--- src/rtl/seg7_scan_driver_if.sv ---
// Bus between the datapath that supplies display values and the scan driver
// that owns the board pins. The datapath side is the master. The scan driver
// is the slave.
interface seg7_scan_driver_if #(
    parameter int N_DIGITS = 4
);
    logic                  load;
    logic [4*N_DIGITS-1:0] value;
    logic [N_DIGITS-1:0]   dp_in;
    logic [N_DIGITS-1:0]   en_mask;
    logic [6:0]            segments;
    logic                  dp;
    logic [N_DIGITS-1:0]   anode;
    logic                  frame_done;

    modport master (
        output load, value, dp_in, en_mask,
        input  segments, dp, anode, frame_done
    );

    modport slave (
        input  load, value, dp_in, en_mask,
        output segments, dp, anode, frame_done
    );
endinterface

--- src/rtl/seg7_scan_driver.sv ---
// Time-multiplexed driver for N_DIGITS seven-segment digits.
// A prescaler divides clk into digit slots, and an index walks the digits.
// New values are staged in a shadow register. They reach the active register
// only at a frame boundary, so a frame never shows a mix of old and new digits.
// The segment, dp and anode outputs are registered one cycle behind the scan
// position. Polarity is applied at that output register.
module seg7_scan_driver #(
    parameter int N_DIGITS    = 4,
    parameter int DIV         = 1000,
    parameter bit SEG_ACT_LOW = 1'b0,
    parameter bit AN_ACT_LOW  = 1'b1,
    parameter bit BLANK_LEAD  = 1'b1
) (
    input logic               clk,
    input logic               rst,
    seg7_scan_driver_if.slave bus
);

    localparam int CW = $clog2(DIV);
    localparam int IW = (N_DIGITS > 1) ? $clog2(N_DIGITS) : 1;

    localparam logic [CW-1:0]       CNT_LAST = CW'(DIV - 1);
    localparam logic [IW-1:0]       IDX_LAST = IW'(N_DIGITS - 1);
    localparam logic [6:0]          SEG_OFF  = {7{SEG_ACT_LOW}};
    localparam logic [N_DIGITS-1:0] AN_OFF   = {N_DIGITS{AN_ACT_LOW}};

    // One complete display image: nibbles, decimal points and enable mask.
    typedef struct packed {
        logic [4*N_DIGITS-1:0] value;
        logic [N_DIGITS-1:0]   dp;
        logic [N_DIGITS-1:0]   en;
    } frame_t;

    logic [CW-1:0]       cnt;
    logic [IW-1:0]       idx;
    logic                slot_end;
    logic                frame_end;
    frame_t              in_frame;
    frame_t              shadow;
    frame_t              active;
    logic                pending;
    logic [N_DIGITS-1:0] upper_zero;
    logic [3:0]          sel_nib;
    logic                blank;
    logic [6:0]          seg_next;
    logic                dp_next;
    logic [N_DIGITS-1:0] an_next;

    // Active-high segment pattern for one hex nibble. Bit 0 is segment a.
    function automatic logic [6:0] hex_to_seg(input logic [3:0] h);
        logic [6:0] s;
        case (h)
            4'h0: s = 7'h3F;
            4'h1: s = 7'h06;
            4'h2: s = 7'h5B;
            4'h3: s = 7'h4F;
            4'h4: s = 7'h66;
            4'h5: s = 7'h6D;
            4'h6: s = 7'h7D;
            4'h7: s = 7'h07;
            4'h8: s = 7'h7F;
            4'h9: s = 7'h6F;
            4'hA: s = 7'h77;
            4'hB: s = 7'h7C;
            4'hC: s = 7'h39;
            4'hD: s = 7'h5E;
            4'hE: s = 7'h79;
            default: s = 7'h71;
        endcase
        return s;
    endfunction

    assign slot_end       = (cnt == CNT_LAST);
    assign frame_end      = slot_end && (idx == IDX_LAST);
    assign bus.frame_done = frame_end;
    assign in_frame       = {bus.value, bus.dp_in, bus.en_mask};

    // Prescaler and digit index: each slot lasts DIV cycles, and the index wraps after the last digit.
    // NOTE: state registers use non-blocking assignments so that every always_ff
    // samples the pre-edge values, regardless of the order the blocks are written in.
    always_ff @(posedge clk or posedge rst) begin
        if (rst) begin
            cnt <= '0;
            idx <= '0;
        end else if (slot_end) begin
            cnt <= '0;
            idx <= (idx == IDX_LAST) ? '0 : idx + IW'(1);
        end else begin
            cnt <= cnt + CW'(1);
        end
    end

    // Tear-free update: a load is staged in shadow and promoted at the frame boundary.
    // A load in the boundary cycle itself goes straight to active.
    // NOTE: shadow and active are reset, even though they are plain data. After
    // reset the display must come up blank, not show whatever the flops held.
    always_ff @(posedge clk or posedge rst) begin
        if (rst) begin
            shadow  <= '0;
            active  <= '0;
            pending <= 1'b0;
        end else begin
            if (bus.load) begin
                shadow <= in_frame;
            end
            if (frame_end) begin
                if (bus.load) begin
                    active <= in_frame;
                end else if (pending) begin
                    active <= shadow;
                end
                pending <= 1'b0;
            end else if (bus.load) begin
                pending <= 1'b1;
            end
        end
    end

    // Decode, blanking and anode select for the digit currently being scanned.
    // NOTE: every signal gets a default at the top of always_comb, so no path can
    // leave one unassigned and infer a latch.
    always_comb begin
        upper_zero = '0;
        for (int i = 0; i < N_DIGITS; i++) begin
            upper_zero[i] = ((active.value >> (4 * i)) == '0);
        end
        sel_nib  = active.value[4*int'(idx) +: 4];
        blank    = !active.en[idx] || (BLANK_LEAD && (idx != '0) && upper_zero[idx]);
        seg_next = blank ? 7'h00 : hex_to_seg(sel_nib);
        dp_next  = active.dp[idx] & active.en[idx];
        an_next  = (cnt == '0) ? '0 : (N_DIGITS'(1) << idx);
    end

    // Output register: one cycle behind the scan position, with polarity applied here.
    always_ff @(posedge clk or posedge rst) begin
        if (rst) begin
            bus.segments <= SEG_OFF;
            bus.dp       <= SEG_ACT_LOW;
            bus.anode    <= AN_OFF;
        end else begin
            bus.segments <= seg_next ^ SEG_OFF;
            bus.dp       <= dp_next ^ SEG_ACT_LOW;
            bus.anode    <= an_next ^ AN_OFF;
        end
    end

endmodule
--- src/flat_wrapper.sv ---
// flat-port wrapper written by rule: the top's interface ports become plain ports
module seg7_scan_driver_flat 
#(
    parameter int N_DIGITS    = 4,
    parameter int DIV         = 1000,
    parameter bit SEG_ACT_LOW = 1'b0,
    parameter bit AN_ACT_LOW  = 1'b1,
    parameter bit BLANK_LEAD  = 1'b1
)
  (clk, rst, bus_load, bus_value, bus_dp_in, bus_en_mask, bus_segments, bus_dp, bus_anode, bus_frame_done);
  seg7_scan_driver_if #(.N_DIGITS(N_DIGITS)) bus_i ();
  input logic clk;
  input logic rst;
  input wire logic [$bits(bus_i.load)-1:0] bus_load;
  input wire logic [$bits(bus_i.value)-1:0] bus_value;
  input wire logic [$bits(bus_i.dp_in)-1:0] bus_dp_in;
  input wire logic [$bits(bus_i.en_mask)-1:0] bus_en_mask;
  output wire logic [$bits(bus_i.segments)-1:0] bus_segments;
  output wire logic [$bits(bus_i.dp)-1:0] bus_dp;
  output wire logic [$bits(bus_i.anode)-1:0] bus_anode;
  output wire logic [$bits(bus_i.frame_done)-1:0] bus_frame_done;
  assign bus_i.load = bus_load;
  assign bus_i.value = bus_value;
  assign bus_i.dp_in = bus_dp_in;
  assign bus_i.en_mask = bus_en_mask;
  assign bus_segments = bus_i.segments;
  assign bus_dp = bus_i.dp;
  assign bus_anode = bus_i.anode;
  assign bus_frame_done = bus_i.frame_done;
  seg7_scan_driver #(.N_DIGITS(N_DIGITS), .DIV(DIV), .SEG_ACT_LOW(SEG_ACT_LOW), .AN_ACT_LOW(AN_ACT_LOW), .BLANK_LEAD(BLANK_LEAD)) u_core (.clk(clk), .rst(rst), .bus(bus_i));
endmodule
--- config.mk ---
export PLATFORM = ihp-sg13g2
export DESIGN_NAME = seg7_scan_driver_flat
export DESIGN_NICKNAME = d
export VERILOG_FILES = /design/src/rtl/seg7_scan_driver_if.sv /design/src/rtl/seg7_scan_driver.sv /design/src/flat_wrapper.sv
export SDC_FILE = /design/constraint.sdc
export NUM_CORES = 1
export LEC_CHECK = 0
export ABC_AREA = 1
export BUFFER_PORTS_ARGS = -buffer_cell sg13g2_buf_2
export CAP_MARGIN = 20
export CELL_PAD_IN_SITES_DETAIL_PLACEMENT = 1
export CELL_PAD_IN_SITES_GLOBAL_PLACEMENT = 1
export CORE_MARGIN = 25
export CORE_UTILIZATION = 47
export CTS_CLUSTER_DIAMETER = 60
export DETAILED_ROUTE_END_ITERATION = 8
export PLACE_DENSITY_LB_ADDON = 0.12
export REMOVE_ABC_BUFFERS = 1
export SYNTH_ARGS = -nofsm -noshare
export SYNTH_HDL_FRONTEND = slang
export SYNTH_SLANG_ARGS = --single-unit
--- constraint.sdc ---
create_clock -name clk -period 2.1 [get_ports clk]
set_input_delay 0.21 -clock clk [delete_from_list [all_inputs] [get_ports clk]]
set_output_delay 0.21 -clock clk [all_outputs]
set_load 0.03 [all_outputs]
======== Word-level counts from Yosys, hierarchy flattened ========
Memory sizes are Yosys's and may differ from the RTL's.
Cells that the tools add are included.
storage, ports and cells
  register bits ........................... 73
  latch bits .............................. 0
  bits in writable memories ............... 0
  memory bits (read-only) ................. 112
  bits of input ports ..................... 27
  output and inout port bits .............. 13
  word-level logic and storage cells ...... 49
  memories ................................ 1
operators by class
  add/subtract/negate cells ............... 2
  multiply operators ...................... 0
  divide/modulo/power cells ............... 0
  order comparisons ....................... 1
  equal/unequal tests ..................... 2
  shift-type cells ........................ 2
  mux-type cells .......................... 14
  bitwise logic cells ..................... 2
  reductions and logical operators ........ 13
memories
  name              depth  width  rd ports  clocked after memory_dff  wr ports  line                    text
  (name not given)  16     7      1         0                         0         seg7_scan_driver.sv:52  case (h)
operators by type and width
  cell                   number
  $logic_not 16->1       4
  $mux 24                2
  $shiftx 16x5->4        1
  $add 10x1->10 const B  1
  $eq 10x10->1 const B   1
  $logic_not 10->1       1
  $mux 10                1
  $mux 7                 1
  $bmux 1 s2             3
  $reduce_bool 2->1      3
  $mux 1                 5
  $mux 4                 1
  $not 4->4              1
  $shl 1x2->4 const A    1
  $lt 2x3->1 const B     1
  $add 2x1->2 const B    1
  $eq 2x2->1 const B     1
  $logic_and 1x1->1      2
  $mux 2                 1
  $reduce_and 2->1       1
  $and 1x1->1            1
  $logic_not 1->1        1
  $logic_or 1x1->1       1

======== Logic depth before layout (Yosys ltp) ========
Gate-level depths: netlist of the first run.
  depth after elaboration ................. 6
  depth in mapped cells ................... 10
  mapped depth without buffers ............ 10

======== Worst setup path before layout of the first run ========
No wires, ideal clock.
  kind .................................... reg2reg
  start ................................... register u_core.cnt[4]
  end ..................................... register u_core.active[17] (netlist name)
  setup time .............................. 121 ps
  arrival ................................. 950 ps
  required time ........................... 1979 ps
  path slack .............................. 1029 ps
  cell stages (with the launch flop) ...... 11
  path buffers ............................ 2
  period minus slack after synthesis ...... 1071 ps
  cell sequence ........................... dfrbpq_1 > inv_2 > nand4_1 > nor2_1 > and2_1 > buf_8 > nand2_2 > nor2_2 > buf_8 > nor2_1 > nor2_1
between the ends
  longest elaborated chain between the ends .. 3
ends and longest elaborated chain
  element                            line                     text
  from (decl)                        seg7_scan_driver.sv:34   logic [CW-1:0] cnt;
  from (signal assigned)             seg7_scan_driver.sv:89   cnt <= cnt + CW'(1);
  $eq 10x10->1                       seg7_scan_driver.sv:73   assign slot_end = (cnt == CNT_LAST);
  $logic_and 1x1->1                  seg7_scan_driver.sv:74   assign frame_end = slot_end && (idx == IDX_LAST);
  $reduce_and 2->1 (no source line)  n/a
  to (signal assigned)               seg7_scan_driver.sv:108  active <= in_frame;
  to (signal assigned)               seg7_scan_driver.sv:110  active <= shadow;
  to (decl)                          seg7_scan_driver.sv:40   frame_t active;
Every way passes these cells.
A chain may end at the register's enable or synchronous reset.

======== Final worst setup path of the first run ========
  start ................................... register u_core.cnt[7]
  end ..................................... output bus_frame_done
between the ends
  longest elaborated chain between the ends .. 2
ends and longest elaborated chain
  element            line                    text
  $eq 10x10->1       seg7_scan_driver.sv:73
  $logic_and 1x1->1  seg7_scan_driver.sv:74
  to (decl)          flat_wrapper.sv:21      output wire logic [$bits(bus_i.frame_done)-1:0] bus_frame_done;
Every way passes these cells.

==> metrics, run 1 <==
area leader, netlist dfrbpq_1; die area 26,700 µm²; first-pass GRT wire length 17,400 µm; critical path class reg -> out; status complete, but fails checks; First DRT Iteration DRCs 108; Non-Filler Instances 425; multi-input logic area 2160 µm²; Power Density 448 nW/µm²; Crit. End Element output port; Synth Register Bits 73; Starting Density 48.9%; Leak 339 nW; Max Root-Sink Buffers 2; Synth Instances 346; final worst-path cycle share 79.5%; top-count cell post-synth nor2_1; Max VDD drop 5990 µV; Remaining DRCs 0; RSZ-0062 raised after global routing no; CTS tree built; Area Overhead vs Synth 14.0%; Distinct cells, synth 25; GRT Util Overall 5.84%; final hold slack 81.8 ps; max cap viols 0; synthesized area per cell 17.5 µm²; dpl cells 401; failing checks max-fanout violations; # hold bufs at CTS 0; Num CTS Buffers 17; Commonest cells post-synth nor2_1 (81), dfrbpq_1 (73), nand2_1 (42); Buffers on Ports 39; dpl hpwl 8050 µm; Die Span Y 163 µm; minimum clock period 1670 ps; vias per cell 5.76; post_cts resized 0; Synth Warn # 1; largest net degree at the start of global routing 17; data required time at the worst endpoint 1890 ps; Seq/Total Area, Yosys 59.2%; synthesized cell area 6050 µm²; setup_tns 0 ps; register area 3580 µm²; Synth area leaders dfrbpq_1 (59%), nor2_1 (9.7%), mux2_1 (7.2%); Post-Route WL 10,400 µm; TAP cells 0; crit-path max FO 8; Clock Latency Late Sink 340 ps; clk sink count 73; Worst Skew 5.23 ps; CP arrival 1460 ps; antenna violations before repair 0; Nets 447; Antenna Cells 0; fillcell total 821; worst rel slew slack 85.8%; Placeable Area 12,400 µm²; FP Rows 29; post-CTS setup buffer count 0; H-tree depth 4; max-fanout violation count 1; IO Pins 40; Final ANT Viol Nets 0; Final Max Tran Viols 0; wire length per cell 24.4 µm; DRT Pass-1 Iters 4; grt ovf 0; class of the worst hold path in -> reg; number of global-route vias before repair 2,773; layout cell share with drive strength beyond 1 14.8%; endpoints failing setup 0; Startpoint Class register; ys flop type dfrbpq_1; top cell type's share of synthesized area 59.2%; Slew @ Worst Pin 357 ps; CTS clk-pin slew, worst paths 30 ps; Die W 163 µm; final hold viol count 0; GP Congestion 0.491; DR vias 2,449; CTS root buffer buf_4; Max Freq 599 MHz
cells by family (layout without fill, tap and decap cells):
kind of cell / after synthesis / count (layout) / synth area share (%)
DFF: 73 / 73 / 59.2
muxes: 24 / 24 / 7.20
and+or+nand+nor: 182 / 182 / 23.9
AOI/OAI and AO/OA: 19 / 19 / 3.00
xor gates and xnor gates: 7 / 7 / 1.68
buffers and inverters: 41 / 120 / 5.04
worst paths after layout:
| check | from | endpoint | slack [ps] | cells past startpoint |
|---|---|---|---|---|
| min reg2reg | u_core.cnt[0] | u_core.cnt[0] | 270 | 1 |
| min | bus_value[8] | u_core.shadow[16] | 80 | 2 |
| max | u_core.cnt[7] | bus_frame_done | 430 | 7 |
| max reg2reg | u_core.idx[0] | u_core.bus.segments[6] | 650 | 11 |
| min in group asynchronous | rst | u_core.bus.dp | 170 | 2 |
| max in group asynchronous | rst | u_core.active[23] | 1320 | 5 |
flip-flops by register name, summed over array words and instances (netlist names):
name	flops
u_core.bus.anode	4
u_core.shadow	24
u_core.idx	2
u_core.pending	1
u_core.bus.segments	7
u_core.active	24
u_core.cnt	10
u_core.bus.dp	1
critical path: stages (launching register included):
cell      delay [ps]
dfrbpq_1         220
nand4_1          130
nor2_1            80
and2_1           110
buf_1            180
nand2_1          120
nor2_1           130
buf_2            150
per-stage QoR:
| step | area, µm² | power (mW) | setup WS, ps | util [%] |
|---|---|---|---|---|
| 6_report | 6890 | 3.09 | 430 | 55.7 |
| 5_1_grt | 6890 | 3.20 | 221 | 55.7 |
| 4_1_cts | 6890 | 3.12 | 384 | 55.7 |
| 3_5_place_dp | 6460 | 2.15 | 659 | 52.3 |
| 3_3_place_gp | 6460 | 2.14 | 672 | 52.3 |
| 2_1_floorplan | 5900 | 2.08 | 411 | - |
power breakdown:
part	internal [mW]	switching (mW)
Sequential	1.95	0.0217
Combinational	0.0703	0.0886
Clock	0.584	0.376
Total	2.60	0.486
cell type report:
cell class	instances	share of cell area [%]
Clock buffer	17	5.69
Clock inverter	7	0.553
Inverter	29	2.32
Multi-Input combinational cell	232	31.4
Sequential cell	73	51.9
Timing Repair Buffer	67	8.14
cell usage in the layout (no fill, tap or decap), types with 3 or more instances in the layout:
cell	instances
buf_8	16
xnor2_1	6
nor3_1	30
nor2b_1	6
buf_2	41
a21oi_1	9
a22oi_1	3
dfrbpq_1	73
nand2_1	42
nand3_1	13
nor4_1	3
o21ai_1	6
nor2_1	81
buf_1	26
inv_1	35
mux2_1	24
per-layer routing:
metal   GRT usage [%]  routed length, µm  vias to the layer above  share of wire, %
Metal3           9.44               4650                       16                45
Metal2           14.5               5650                     1098                55
Metal1              -                  -                     1335                 -
Metal5              0                  0                        -                 0
Metal4         0.0171                 64                        0              0.62
Power figures use the tool's default switching activity.
==> inputs of run 2 (changes only) <==
CORE_UTILIZATION = 42   (was 47)
clock period = 1.5 ns   (was 2.1 ns; I/O delays follow)
==> run 2 against run 1 <==
- the flow still finishes with violations (max-fanout violations)
- die area grew 8.2%
- global-route usage shrank 0.38 points
- setup slack lost 300 ps
- register-to-register slack lost 470 ps
- sequential share of layout area shrank 0.65 points
- clock-buffer cell count is the same
- first-iteration DRC count shrank 20%
- power grew 40%
- cell count grew 1.4%
- via count grew 1.7%
- critical endpoint unchanged
==> metrics, run 2 (synthesis results as in run 1) <==
CP peak stage delay 210 ps; TAP cells 0; largest net degree at the start of global routing 17; Max Freq 727 MHz; Register-to-Register Path Depth 10; dpl hpwl 8180 µm; Final ANT Viol Nets 0; Non-Filler Instances 431; max-fanout violation count 1; CTS tree built; combinational power share 5.3%; grt ovf 0; Die Span Y 170 µm; fillcell total 962; clk sink count 73; Hold EP u_core.shadow[1]; Startpoint Class register; CP Buf/Inv Count 1; Psw 685 µW; Crit. End Element output port; post-CTS setup buffer count 0; Hold Path Origin bus_en_mask[1]; post-layout total power 4.33 mW; Min-Delay Path Depth 2; final hold slack 24.1 ps; fin util 49.8%; Sw Ratio 15.8%; largest registers u_core.active (24), u_core.shadow (24), u_core.cnt (10); antenna violations before repair 0; H-tree depth 4; Starting Density 43.2%; worst path cell trace nand4_1 -> nor2_1 -> and2_2 -> nand2_1 -> nor2_2 -> buf_2; Max Root-Sink Buffers 2; CP max-delay cell dfrbpq_1; data required time at the worst endpoint 1350 ps; endpoints failing setup 0; Placeable Area 14,000 µm²; CP delay by family, top simple AND/OR/NAND/NOR gates; first-pass GRT wire length 17,600 µm; crit-path max FO 5; RSZ-0062 raised after global routing yes; layout cell share with drive strength beyond 1 16.5%; GP Congestion 0.486; Metal4 wire len 57 µm; final hold viol count 0; Nets 453; Final Max Tran Viols 0; minimum clock period 1370 ps; failing checks max-fanout violations; Slew @ Worst Pin 349 ps; worst rel slew slack 86.1%; IO Pins 40; Worst Skew 4.95 ps; number of global-route vias before repair 2,840; R2R Path Start u_core.idx[1]; Metal3 wire len 4820 µm; Power Density 621 nW/µm²; Int Power 3.64 mW; CTS root buffer buf_4; DR vias 2,490; Antenna Cells 0; Leak 435 nW; Area Overhead vs Synth 15.4%; status complete, but fails checks; die area 28,900 µm²; Max VDD drop 7730 µV; critical path class reg -> out; Die W 170 µm; Buffers on Ports 39; Remaining DRCs 0; Num CTS Buffers 17; FP Rows 31; final worst-path cycle share 91.7%; commonest non-fill, non-tap cell in the layout nor2_1; Post-Route WL 10,700 µm; dpl cells 404; top layer in use Metal4; sequential share of power 63.6%; vias per cell 5.78; worst reg-to-reg setup slack 180 ps; GRT Util Overall 5.46%; Clock Latency Late Sink 330 ps; CP arrival 1220 ps; DRT Pass-1 Iters 4; Metal2 WL 5780 µm; clock group share of total power 31.2%; wire length per cell 24.7 µm; First DRT Iteration DRCs 86; max cap viols 0; CTS clk-pin slew, worst paths 30 ps; class of the worst hold path in -> reg; most frequent cells in the layout nor2_1 (80), dfrbpq_1 (73), buf_2 (47); worst r2r dst u_core.bus.segments[5]
-- run 2: timing repair --
action / in CTS / in global routing
gates resized for setup: 1 / 2
setup endpoints to repair: 1 / 4
hold endpoints to repair: 0 / 3
hold buffers: 0 / 3
-- run 2: power by group through the flow --
stage                     combinational [mW]  sequential (mW)  clock (mW)
final                                  0.228             2.75        1.35
after global routing                   0.259             2.76        1.48
after CTS                              0.229             2.75        1.38
after detailed placement               0.226             2.78           0
after global placement                 0.225             2.78           0
after floorplan                        0.126             2.79           0
-- run 2: per-layer routing --
metal | track usage [%] | up-vias
Metal1 | - | 1346
Metal2 | 13.6 | 1133
Metal3 | 8.74 | 11
Metal4 | 0 | 0
Metal5 | 0 | -
-- run 2: worst max path at each step --
stage	startpoint	end	slack, ps	cells past startpoint
floorplan	rst	u_core.active[0]	-130	1
global placement	u_core.idx[1]	u_core.bus.segments[1]	160	7
detailed placement	u_core.idx[0]	u_core.bus.segments[5]	180	10
CTS	u_core.cnt[0]	bus_frame_done	50	6
global route	u_core.cnt[0]	bus_frame_done	-10	6
finish	u_core.cnt[8]	bus_frame_done	130	6
-- run 2: final cells by class --
cell class,count,area [µm²],area share [%]
multi-input cells,232,2170,31.1
flip-flops and latches,73,3580,51.2
clock buffers,17,392,5.62
clock inverters,7,38.1,0.546
inverters,29,160,2.29
repair buffers,73,642,9.20
-- run 2: stage by stage --
stage | setup slack, ps | area (µm²) | TNS [ps]
after floorplan | -129 | 5900 | -9420
after detailed placement | 179 | 6490 | 0
after global routing | -11.5 | 6980 | -11.5
after CTS | 47.7 | 6930 | 0
final | 125 | 6980 | 0
after global placement | 162 | 6490 | 0
==> inputs of run 3 (changes only) <==
--- a/constraint.sdc
+++ b/constraint.sdc
@@ -3,2 +3,2 @@
 set_output_delay 0.15 -clock clk [all_outputs]
-set_load 0.03 [all_outputs]
+set_load 0.1 [all_outputs]
==> run 3 against run 2 <==
- the flow still finishes with violations (max-fanout violations)
- clock power hardly changed
- die area stayed put
- first-iteration DRC count is 1.2% higher
- maximum frequency is 0.78% higher
- setup slack better by 11 ps
- combinational power is 23% higher
- non-clock buffer count is 10 higher
- critical path type unchanged
- critical endpoint unchanged
- largest cell class unchanged
==> metrics, run 3 (synthesis results as in run 1) <==
max-fanout violation count 1; dpl cells 406; wire length per cell 25.0 µm; CTS clk-pin slew, worst paths 30 ps; Clock Latency Late Sink 340 ps; Psw 718 µW; Post-Route WL 11,000 µm; endpoints failing setup 0; failing checks max-fanout violations; first-pass GRT wire length 18,100 µm; Max Root-Sink Buffers 2; Die W 170 µm; die area 28,900 µm²; clk sink count 73; Die Span Y 170 µm; layout cell share with drive strength beyond 1 16.8%; sequential share of power 63.0%; post-CTS setup buffer count 0; grt ovf 0; Starting Density 43.2%; CTS tree built; final worst-path cycle share 90.9%; commonest non-fill, non-tap cell in the layout nor2_1; vias per cell 5.71; worst rel slew slack 89.8%; GRT Util Overall 5.54%; GP Congestion 0.485; status complete, but fails checks; combinational power share 6.4%; Max VDD drop 7020 µV; Final Max Tran Viols 0; Nets 463; First DRT Iteration DRCs 87; Startpoint Class register; Final ANT Viol Nets 0; Max Freq 733 MHz; FP Rows 31; Antenna Cells 0; final hold viol count 0; DRT Pass-1 Iters 4; H-tree depth 4; IO Pins 40; CTS root buffer buf_4; Non-Filler Instances 441; Remaining DRCs 0; Placeable Area 14,000 µm²; TAP cells 0; dpl hpwl 8440 µm; minimum clock period 1360 ps; Sw Ratio 16.4%; CP arrival 1210 ps; Setup WS pre-CTS 172 ps; number of global-route vias before repair 2,855; largest registers u_core.active (24), u_core.shadow (24), u_core.cnt (10); Worst Skew 11.5 ps; antenna violations before repair 0; max cap viols 0; crit-path max FO 4; Leak 428 nW; data required time at the worst endpoint 1350 ps; fin util 51.2%; Power Density 611 nW/µm²; Num CTS Buffers 17; Slew @ Worst Pin 255 ps; RSZ-0062 raised after global routing yes; critical path class reg -> out; most frequent cells in the layout nor2_1 (79), dfrbpq_1 (73), buf_2 (45); worst setup margin 136 ps; Buffers on Ports 39; class of the worst hold path in -> reg; largest net degree at the start of global routing 17; Crit. End Element output port; Area Overhead vs Synth 18.5%; Int Power 3.66 mW; clock group share of total power 30.6%; DR vias 2,517
==> run 3: area by class of cell <==
| cell class | count | area [µm²] |
|---|---|---|
| Fill cell | 929 | 6840 |
| Sequential cell | 73 | 3580 |
| Multi-Input combinational cell | 232 | 2180 |
| Timing Repair Buffer | 83 | 816 |
| Clock buffer | 17 | 392 |
| Inverter | 29 | 160 |
| Clock inverter | 7 | 38.1 |
==> run 3: through the flow <==
| stage | hold WS, ps | area (µm²) | total power, mW | setup TNS, ps |
|---|---|---|---|---|
| after floorplan | 248 | 5900 | 2.95 | -9440 |
| final | 27.6 | 7170 | 4.37 | 0 |
| after global placement | 262 | 6520 | 3.04 | 0 |
| after CTS | 9.78 | 6970 | 4.40 | 0 |
| after global routing | 1.81 | 7170 | 4.54 | -15.1 |
| after detailed placement | 274 | 6520 | 3.04 | 0 |
==> run 3: path summary, 6_finish.rpt <==
| kind | start | to | slack (ps) | depth (start not counted) |
|---|---|---|---|---|
| max | u_core.cnt[4] | bus_frame_done | 140 | 7 |
| min | bus_value[5] | u_core.shadow[13] | 30 | 2 |
| max reg2reg | u_core.idx[0] | u_core.bus.segments[0] | 140 | 10 |
| min reg2reg | u_core.cnt[0] | u_core.cnt[0] | 280 | 1 |
| max in group asynchronous | rst | u_core.shadow[16] | 900 | 4 |
| min in group asynchronous | rst | u_core.pending | 220 | 2 |
==> run 3: power by group through the flow <==
| stage | clock network (mW) | registers [mW] | logic (mW) |
|---|---|---|---|
| 3_5_place_dp | 0 | 2.78 | 0.265 |
| 4_1_cts | 1.37 | 2.76 | 0.268 |
| 5_1_grt | 1.46 | 2.76 | 0.312 |
| 6_report | 1.34 | 2.75 | 0.281 |
| 2_1_floorplan | 0 | 2.83 | 0.126 |
| 3_3_place_gp | 0 | 2.78 | 0.260 |
==> run 3: repair_timing <==
action                                  4_1_cts  5_1_grt
endpoints found under the hold margin         0       11
hold buffers                                  0       11
endpoints found under the setup margin        1        7
resized for setup                             3        5
==> run 3: worst max-delay path, cell delays in order, from the launching register on <==
cell and delay, ps:
dfrbpq_1 210, inv_2 50, nand4_1 90, nor2_1 70, and2_2 140, nand2_2 70
nor2_2 100, buf_8 130
==> run 3: routing by layer <==
layer / global-route usage, % / wire length (µm) / vias up
Metal5: 0 / 0 / -
Metal4: 0 / 16 / 0
Metal3: 9.08 / 4930 / 6
Metal2: 13.6 / 6090 / 1149
Metal1: - / - / 1362
